===== src/rtl/viterbi_seq_control.sv =====
// Viterbi decoder trellis sequencer: INIT -> RECURSE -> TERM -> TRACEBACK -> DONE.
// Optional run-length counter on output run_cycles when VITERBI_CYCLE_CNT_EN is defined.
//
// state     | meaning
// ----------+-----------------------------------------------------------
// IDLE      | waiting for start; indices parked at 0
// INIT      | pi x emission per hidden state, obs 0
// RECURSE   | ACS over every (obs 1..NUM_OBS-1, state) pair
// TERM      | single argmax step on the last observation
// TRACEBACK | walk obs NUM_OBS-1 down to 1, state index held at 0
// DONE      | one-cycle completion pulse, then back to IDLE
module viterbi_seq_control #(
  parameter int NUM_OBS    = 11,
  parameter int NUM_STATES = 4,
  parameter int OBS_W      = 4,
  parameter int ST_W       = 2
) (
  input  logic             clk,
  input  logic             reset_viterbi_seq_control,
  input  logic             start,
  input  logic             stall,
  output logic [OBS_W-1:0] obs_idx,
  output logic [ST_W-1:0]  state_idx,
  output logic             init_en,
  output logic             acs_en,
  output logic             term_en,
  output logic             tb_en,
  output logic             busy,
  output logic             done
`ifdef VITERBI_CYCLE_CNT_EN
  ,
  output logic [15:0]      run_cycles
`endif
);

  typedef enum logic [2:0] {
    S_IDLE, S_INIT, S_RECURSE, S_TERM, S_TRACEBACK, S_DONE
  } state_t;

  localparam logic [OBS_W-1:0] LAST_OBS = OBS_W'(NUM_OBS - 1);
  localparam logic [ST_W-1:0]  LAST_ST  = ST_W'(NUM_STATES - 1);

  state_t state;

  // Enables are registered against the step being presented next; a stalled
  // edge holds every index and presents that same step with no enable.
  always_ff @(posedge clk or negedge reset_viterbi_seq_control) begin
    if (!reset_viterbi_seq_control) begin
      state     <= S_IDLE;
      obs_idx   <= '0;
      state_idx <= '0;
      init_en   <= 1'b0;
      acs_en    <= 1'b0;
      term_en   <= 1'b0;
      tb_en     <= 1'b0;
      busy      <= 1'b0;
      done      <= 1'b0;
    end else begin
      init_en <= 1'b0;
      acs_en  <= 1'b0;
      term_en <= 1'b0;
      tb_en   <= 1'b0;
      done    <= 1'b0;
      case (state)
        S_IDLE: begin
          if (start) begin
            state     <= S_INIT;
            obs_idx   <= '0;
            state_idx <= '0;
            init_en   <= 1'b1;
            busy      <= 1'b1;
          end
        end
        S_INIT: begin
          if (!stall) begin
            if (state_idx == LAST_ST) begin
              state     <= S_RECURSE;
              obs_idx   <= OBS_W'(1);
              state_idx <= '0;
              acs_en    <= 1'b1;
            end else begin
              state_idx <= state_idx + ST_W'(1);
              init_en   <= 1'b1;
            end
          end
        end
        S_RECURSE: begin
          if (!stall) begin
            if (state_idx != LAST_ST) begin
              state_idx <= state_idx + ST_W'(1);
              acs_en    <= 1'b1;
            end else if (obs_idx == LAST_OBS) begin
              state     <= S_TERM;
              state_idx <= '0;
              term_en   <= 1'b1;
            end else begin
              obs_idx   <= obs_idx + OBS_W'(1);
              state_idx <= '0;
              acs_en    <= 1'b1;
            end
          end
        end
        S_TERM: begin
          if (!stall) begin
            state <= S_TRACEBACK;
            tb_en <= 1'b1;
          end
        end
        S_TRACEBACK: begin
          if (!stall) begin
            if (obs_idx == OBS_W'(1)) begin
              state <= S_DONE;
              done  <= 1'b1;
            end else begin
              obs_idx <= obs_idx - OBS_W'(1);
              tb_en   <= 1'b1;
            end
          end
        end
        S_DONE: begin
          state     <= S_IDLE;
          obs_idx   <= '0;
          state_idx <= '0;
          busy      <= 1'b0;
        end
        default: begin
          state     <= S_IDLE;
          obs_idx   <= '0;
          state_idx <= '0;
          busy      <= 1'b0;
        end
      endcase
    end
  end

`ifdef VITERBI_CYCLE_CNT_EN
  // Counts every active cycle including stalls; DONE and IDLE do not count.
  always_ff @(posedge clk or negedge reset_viterbi_seq_control) begin
    if (!reset_viterbi_seq_control) begin
      run_cycles <= '0;
    end else if (state == S_IDLE && start) begin
      run_cycles <= '0;
    end else if (state != S_IDLE && state != S_DONE && run_cycles != 16'hFFFF) begin
      run_cycles <= run_cycles + 16'd1;
    end
  end
`endif

endmodule

===== config.mk =====
export PLATFORM = asap7
export DESIGN_NAME = viterbi_seq_control
export DESIGN_NICKNAME = d
export VERILOG_FILES = /design/src/rtl/viterbi_seq_control.sv
export SDC_FILE = /design/constraint.sdc
export NUM_CORES = 1
export LEC_CHECK = 0
export BUFFER_PORTS_ARGS = -buffer_cell BUFx2_ASAP7_75t_R
export CORE_MARGIN = 0.75
export CORE_UTILIZATION = 45
export CORNER = TC
export DETAILED_ROUTE_END_ITERATION = 10
export GPL_ROUTABILITY_DRIVEN = 0
export PLACE_DENSITY = 0.68
export SLEW_MARGIN = 10
export SYNTH_ARGS = -nofsm -noshare
export SYNTH_HDL_FRONTEND = slang
export SYNTH_SLANG_ARGS = --single-unit

===== constraint.sdc =====
# times in ps, capacitances in fF
create_clock -name clk -period 250 [get_ports clk]
set_clock_uncertainty 5 [all_clocks]
set_input_delay 50 -clock clk [delete_from_list [all_inputs] [get_ports clk]]
set_output_delay 50 -clock clk [all_outputs]
set_load 0.5 [all_outputs]

Word-level counts from Yosys, hierarchy flattened
Index checks and enable logic that the tools add are counted.
- register bits: 15
- word-level logic and storage cells: 89
- input bits: 4
- output and inout bits: 12
- reductions and logical operators: 7
- muxes and demuxes: 48
- equality and inequality tests: 19
- add/subtract/negate cells: 3
- bitwise gates (word level): 3
- operators with widths (operator ; count):
    two-way mux 4 bit ; 8
    two-way mux 3 bit ; 9
    inequality test 2 bit (second input constant) ; 12
    case mux 4 bit (5 select lines) ; 1
    two-way mux 1 bit ; 19
    AND reduction 9 bit ; 2
    case mux 3 bit (5 select lines) ; 1
    two-way mux 2 bit ; 5
    case mux 1 bit (2 select lines) ; 4
    case mux 2 bit (4 select lines) ; 1
    == test 3 x 2 -> 1 bit (second input constant) ; 2
    adder 4 x 1 -> 4 bit (second input constant) ; 1
    == test 4 x 1 -> 1 bit (second input constant) ; 1
    == test 4 bit (second input constant) ; 1
    AND reduction 4 bit ; 1
    OR reduction 4 bit ; 1
    subtractor 4 x 1 -> 4 bit (second input constant) ; 1
    == test 3 x 1 -> 1 bit (second input constant) ; 1
    == test 3 bit (second input constant) ; 1
    zero test 3 bit ; 1
    inverter 1 bit ; 3
    adder 2 x 1 -> 2 bit (second input constant) ; 1
    == test 2 bit (second input constant) ; 1
    AND reduction 2 bit ; 1
    OR reduction 2 bit ; 1

Longest topological paths before layout
Gate-level depths: netlist of the first run.
- depth after elaboration: 5
- depth in mapped cells: 6
- mapped depth without buffers: 5

Worst setup path after synthesis of the first run
Ideal clock, no wire load.
- kind: flip-flop to flip-flop
- start: register state[2]
- end: register obs_idx[1]
- library setup time: 28.1 ps
- period minus slack after synthesis: 260.7 ps
- cell stages (with the launch flop): 7
- path slack: -10.7 ps
- path buffers: 1
- arrival: 227.6 ps
- required time: 216.9 ps
- cells stage by stage: DFFASRHQNx1 -> BUFx6f -> NAND2x1 -> OR3x1 -> AND4x2 -> NAND2x1 -> OAI22x1
- longest elaborated chain between the ends: 3
- elaborated cells on any way between the ends: 16
- classes of those cells: 12 x eq/ne; 1 x mux; 1 x bitwise; 2 x reduce/logical
- RTL lines (item ; line ; text):
    start: declaration ; 43 ; state_t state;
    start signal: assignment ; 49 ; state <= S_IDLE;
    start signal: assignment ; 67 ; state <= S_INIT;
    start signal: assignment ; 77 ; state <= S_RECURSE;
    == test 3 bit (tied with other cells) ; 64 ; case (state)
    inequality test 2 bit (no source line) or inverter 1 bit (tied branches) ; n/a ;
    AND reduction 9 bit (no source line) ; n/a ;
    end signal: assignment ; 97 ; obs_idx <= obs_idx + OBS_W'(1);
    end signal: assignment ; 115 ; obs_idx <= obs_idx - OBS_W'(1);
    end: declaration ; 22 ; output logic [OBS_W-1:0] obs_idx,
Several ways; a longest one is shown, not always the timed one.
A chain may end at the register's enable or synchronous reset.

Worst setup path in the final report of the first run
- start: register state[0]
- end: register state_idx[1]
- longest elaborated chain between the ends: 4
- elaborated cells on any way between the ends: 12
- classes of those cells: 7 x eq/ne; 1 x mux; 1 x bitwise; 3 x reduce/logical
- RTL lines (item ; line ; text):
    == test 3 bit or == test 3 x 2 -> 1 bit (tied branches) ; 64 ;
    OR reduction 2 bit (no source line) ; n/a ;
    inverter 1 bit (no source line) ; n/a ;
    AND reduction 4 bit (no source line) ; n/a ;
    end signal: assignment ; 82 ; state_idx <= state_idx + ST_W'(1);
    end signal: assignment ; 90 ; state_idx <= state_idx + ST_W'(1);
    end: declaration ; 23 ; output logic [ST_W-1:0] state_idx,
Several ways; a longest one is shown, not always the timed one.

==> results.md, run 1 <==
- Vias in the first global route: 1299
- Synth Register Bits: 15
- WP data arrival: 281 ps
- Die Area: 58.3 um^2
- First-pass DRT Iterations: 3
- Area of the multi-input gates: 9.65 um^2
- # IOs: 16
- Area leader, netlist: DFFASRHQNx1
- Routed Antenna Nets: 0
- Pin count of the biggest net entering global routing: 16
- Clock buffer count from CTS: 3
- Vias: 1379
- Row count: 22
- DR vias/cell: 6.00
- Most common library cells after synthesis: DFFASRHQNx1 (15), INVx1 (15), OR3x1 (10)
- Final Hold Vio Count: 0
- Fmax achieved: 3910 MHz
- CTS clk-pin slew, worst paths: 29 ps
- Top-area cell type share of the netlist area: 0.336
- Critical Path Sink Type: flop
- Fill count: 206
- Ys flop type: DFFASRHQNx1
- Slowest cell on crit path: DFFASRHQNx1
- Initial drt markers: 43
- Share of layout cells above drive strength 1: 0.473
- Worst EP required: 275 ps
- FF/Latch Area: 5.69 um^2
- Crit Path Max Fanout: 6
- HP Class: in -> async
- Hold Buf Count CTS: 0
- Worst-margin pin slew: 68.1 ps
- Yosys cell types: 39
- Busiest grt layer: M3
- Skew-Pair Late Insertion Delay: 44 ps
- Synth async-reset ratio: 1.00
- GRT M4 Usage: 0.0144
- DR WL/cell: 1.56 um
- Htree depth: 1
- Total Nets Final: 191
- Max IR drop VDD: 0.00749 V
- Cell Area, Synth: 16.9 um^2
- Die height: 7.64 um
- Pre-CTS setup slack: -16.9 ps
- PnR worst setup slack: -5.81 ps
- Placed cell area: 21.9 um^2
- Mean area per synthesized cell: 0.133 um^2
- Max-slew violations: 0
- Area delta synth->final: 35.0%
- DRT Wirelength: 358 um
- Main area contributors after synthesis: DFFASRHQNx1 (34%), OR3x1 (5.2%), INVx1 (3.9%)
- Root buf cell: BUFx2
- Post-DP HPWL: 284 um
- CP Class: reg -> reg
- Port bufs: 15
- Grt M3 use: 0.180
- Final Util: 0.631
- Outcome: finished, violations left
- First-pass GRT wire length: 585 um
- Fin area: 22.9 um^2
- Power Density: 27900 nW/um^2
- Unrepaired setup endpoints after global routing: yes
- Die width: 7.64 um
- Maxcap violations: 0
- GRT M2 Usage: 0.173
- Synth warn: 1
- Post-route DRC: 0
- Core area: 36.2 um^2
- Fraction of the yosys area taken by sequential cells: 0.336
- TritonCTS clock tree: done
- CP cell instances: BUFx6f > AND2x4 > NAND2x2 > AND5x1 > XNOR2x1 > OA211x2
- Initial Util: 0.467
- Clock Sinks: 15
- Period utilization: 1.02
- Gr ovfl total: 0
- Post-Syn Instances: 127
- Gr usage total: 0.0799
- Clk buf depth: 2
- Lkg Pwr: 0.0181 uW
- Slowest Stage Delay on Critical Path: 71 ps
- Worst rel slew slack: 0.787
- Failing checks: negative setup slack
- Minimum clock period after layout: 256 ps
- Final setup TNS: -17.0 ps
- # setup viols final: 6
- # diodes: 0
- Worst setup SP type: flop
-- placed cells by master (no fill, tap or decap), types with 2 or more instances in the layout --
master       Yosys  layout
BUFx3            1      27
BUFx2            2      19
INVx1           15      15
DFFASRHQNx1     15      15
TIEHIx1          1      15
OR3x1           10      10
NOR2x1           7       7
BUFx6f           4       7
OA21x2           6       6
AO21x1           6       6
AND2x2           6       5
NAND2x2          3       5
NAND2x1          7       5
OR4x1            4       4
AND3x1           3       3
AO32x1           3       3
AOI21x1          3       3
OAI21x1          3       3
OA211x2          3       3
INVx4            1       2
AND4x2           2       2
OR2x2            2       2
XNOR2x1          2       2
OAI22x1          2       2
AND4x1           2       2
-- layout make-up --
class                           count  share of cell area
Sequential cell                    15               0.249
Timing Repair Buffer               49               0.196
Tap cell                           44              0.0561
Inverter                           17              0.0363
Clock buffer                        4              0.0127
Multi-Input combinational cell     86               0.422
Tie cell                           15              0.0287
-- timing repair --
| action | in CTS | in global routing |
|---|---|---|
| setup buffers | 5 | 1 |
| pin swaps | 4 | 8 |
| resized for setup | 2 | 3 |
| setup endpoints to repair | 10 | 8 |
| hold endpoints to repair | 0 | 0 |
-- critical path, delay by kind of cell (launching register included) --
family	cells	cell delay, ps
and+or+nand+nor	3	87
DFF	1	71
buffers and inverters	1	28
AOI/OAI and AO/OA	1	27
xor gates and xnor gates	1	23
-- kinds of logic (layout without fill, tap and decap cells) --
| group | Yosys count | in the layout | share of synthesized area |
|---|---|---|---|
| AO/OA/AOI/OAI | 33 | 33 | 0.239 |
| XOR/XNOR | 3 | 3 | 0.0301 |
| adder cells (fa/ha/maj) | 1 | 1 | 0.00775 |
| buffers and inverters | 25 | 70 | 0.102 |
| flip-flops | 15 | 15 | 0.336 |
| other | 1 | 15 | 0.00258 |
| AND/OR/NAND/NOR | 49 | 49 | 0.282 |
-- where the power goes --
group          total [uW]  switching, uW  internal (uW)
logic                 475            223            252
clock network        40.3           23.9           16.3
registers             123           22.8           99.8
-- flip-flops by register name (all words and copies together), names as in the netlist --
signal and cells:
tb_en 1, done 1, busy 1, state 3, obs_idx 4, term_en 1
state_idx 2, init_en 1, acs_en 1
-- final timing paths --
path,startpoint,end,slack [ps],cells past startpoint
hold / removal,reset_viterbi_seq_control,obs_idx[3],1,1
max in group asynchronous,reset_viterbi_seq_control,busy,218,1
setup / recovery,state[0],state_idx[1],-6,6
hold reg to reg,busy,busy,63,2
min in group clk,stall,tb_en,29,3
setup reg to reg,state[0],state_idx[1],-6,6
-- per-stage QoR --
step	hold slack [ps]	cells	total power (uW)
global route	2.37	230	663
finish	1.48	230	638
global placement	55.1	220	572
CTS	2.81	229	633
detailed placement	55.5	220	575
floorplan	23.8	141	453
-- layer usage --
metal,up-vias,wire [um]
M1,543,-
M3,65,195
M5,0,7
M6,0,0
M4,12,21
M2,759,133
M7,-,0
(Power assumes the default switching activity.)
==> run 2, diff against run 1 <==
--- a/config.mk
+++ b/config.mk
@@ -6,12 +6,14 @@
 export NUM_CORES = 1
 export LEC_CHECK = 0
 export BUFFER_PORTS_ARGS = -buffer_cell BUFx2_ASAP7_75t_R
+export CELL_PAD_IN_SITES_DETAIL_PLACEMENT = 1
+export CELL_PAD_IN_SITES_GLOBAL_PLACEMENT = 2
 export CORE_MARGIN = 0.75
-export CORE_UTILIZATION = 45
+export CORE_UTILIZATION = 34
 export CORNER = TC
 export DETAILED_ROUTE_END_ITERATION = 10
 export GPL_ROUTABILITY_DRIVEN = 0
-export PLACE_DENSITY = 0.68
+export PLACE_DENSITY_LB_ADDON = 0.1
 export SLEW_MARGIN = 10
 export SYNTH_ARGS = -nofsm -noshare
 export SYNTH_HDL_FRONTEND = slang
==> results.md, run 2 (synthesis results as in run 1) <==
- Outcome: finished, violations left
- Failing checks: negative setup slack
- Max IR drop VDD: 0.00453 V
- Htree depth: 1
- Worst setup SP type: flop
- DR vias/cell: 5.99
- DRT Wirelength: 419 um
- Power Density: 28200 nW/um^2
- Clk buf depth: 2
- Initial Util: 0.358
- Hold Slack: 14.9 ps
- Period utilization: 1.04
- Root buf cell: BUFx2
- Worst EP required: 273 ps
- Clock buffer count from CTS: 3
- Gr usage total: 0.0732
- FF/Latch Area: 5.69 um^2
- Post-DP HPWL: 325 um
- Gr ovfl total: 0
- Post-route DRC: 0
- Row count: 25
- Initial drt markers: 21
- Most frequent cells in the layout: BUFx3 (35), BUFx2 (18), INVx1 (15), DFFASRHQNx1 (15), TIEHIx1 (15)
- Final Hold Vio Count: 0
- Max reg flops: 4
- Fill count: 341
- TritonCTS clock tree: done
- Minimum clock period after layout: 261 ps
- M2 Wirelength: 169 um
- Grt M3 use: 0.153
- Total Nets Final: 199
- Die height: 8.56 um
- Core area: 47.4 um^2
- Worst rel slew slack: 0.786
- Routed Antenna Nets: 0
- Area of the multi-input gates: 9.89 um^2
- Busiest grt layer: M2
- Port bufs: 15
- Largest registers: obs_idx: 4 flops, state: 3 flops, state_idx: 2 flops
- Worst-margin pin slew: 68.6 ps
- Pin count of the biggest net entering global routing: 16
- DR WL/cell: 1.72 um
- Fmax achieved: 3830 MHz
- Skew-Pair Late Insertion Delay: 45 ps
- CP Class: reg -> reg
- Pre-CTS setup slack: -12.7 ps
- Crit Path Max Fanout: 8
- Vias in the first global route: 1396
- Vias: 1462
- PnR worst setup slack: -11.0 ps
- # diodes: 0
- GRT M2 Usage: 0.164
- M4 WL: 25 um
- Top reg by flops: obs_idx
- Share of layout cells above drive strength 1: 0.505
- HP Class: in -> async
- Max-slew violations: 0
- Final Util: 0.508
- # IOs: 16
- Placed cell area: 22.5 um^2
- Critical Path Sink Type: flop
- Unrepaired setup endpoints after global routing: yes
- WP data arrival: 284 ps
- GRT M4 Usage: 0.0137
- First-pass GRT wire length: 678 um
- Lkg Pwr: 0.0194 uW
- First-pass DRT Iterations: 2
- # setup viols final: 8
- Final total power: 678 uW
- CTS clk-pin slew, worst paths: 31 ps
- Commonest non-fill, non-tap cell in the layout: BUFx3
- Clock Sinks: 15
- Die Area: 73.2 um^2
- Die width: 8.56 um
- Routed M3 length: 215 um
- Fin area: 24.1 um^2
- Maxcap violations: 0
- Reg2Reg Depth: 7
- Area delta synth->final: 42.0%
==> run 2: changes by cell type in the layout (fill, tap and decap cells not counted) <==
cell,before,now
BUFx3,27,35
BUFx2,19,18
NAND2x1,5,4
NAND2x2,5,6
INVx2,0,1
BUFx6f,7,6
INVx4,2,1
AND5x1,1,0
BUFx10,0,1
AND5x2,0,1
BUFx4f,0,1
==> run 2: power by group <==
group / switching (uW) / internal, uW
registers: 23.5 / 99.7
logic: 231 / 268
clock network: 26.4 / 29.1
total: 281 / 397
==> run 2: per-stage QoR <==
step / std cells / setup TNS (ps)
3_5_place_dp: 231 / -56.2
6_report: 244 / -74.0
5_1_grt: 244 / -128
4_1_cts: 241 / -48.3
3_3_place_gp: 231 / -35.7
2_1_floorplan: 141 / -9.69
==> run 2: final cells by class <==
cell class                      count  area share
Inverter                           17      0.0333
Sequential cell                    15       0.236
Tap cell                           50      0.0606
Clock buffer                        4      0.0176
Multi-Input combinational cell     86       0.411
Timing Repair Buffer               57       0.214
Tie cell                           15      0.0273
==> run 2: final timing paths <==
kind | from | endpoint | slack, ps
max | state[1] | obs_idx[1] | -11
min | reset_viterbi_seq_control | obs_idx[1] | 15
max reg2reg | state[1] | obs_idx[1] | -11
min reg2reg | busy | busy | 64
max in group asynchronous | reset_viterbi_seq_control | state_idx[1] | 204
min in group clk | stall | tb_en | 26
==> run 2: critical path: stages (launching register included) <==
cell         delay, ps
DFFASRHQNx1         70
BUFx6f              29
BUFx6f              20
AOI21x1             12
AO211x2             26
AND4x2              46
NAND2x2             17
OAI22x1             16
==> run 2: layer usage <==
layer | share of wire | vias to the layer above
M1 | - | 559
M2 | 0.40 | 831
M3 | 0.51 | 63
M4 | 0.060 | 9
M5 | 0.017 | 0
M6 | 0 | 0
M7 | 0 | -
==> run 2: timing repair <==
action                     in CTS  in global routing
resized for setup               0                  7
hold endpoints to repair        0                  3
setup endpoints to repair       9                  9
hold buffers                    0                  1
setup buffers                   6                  1
cloned                          0                  1
pin swaps                       3                  8
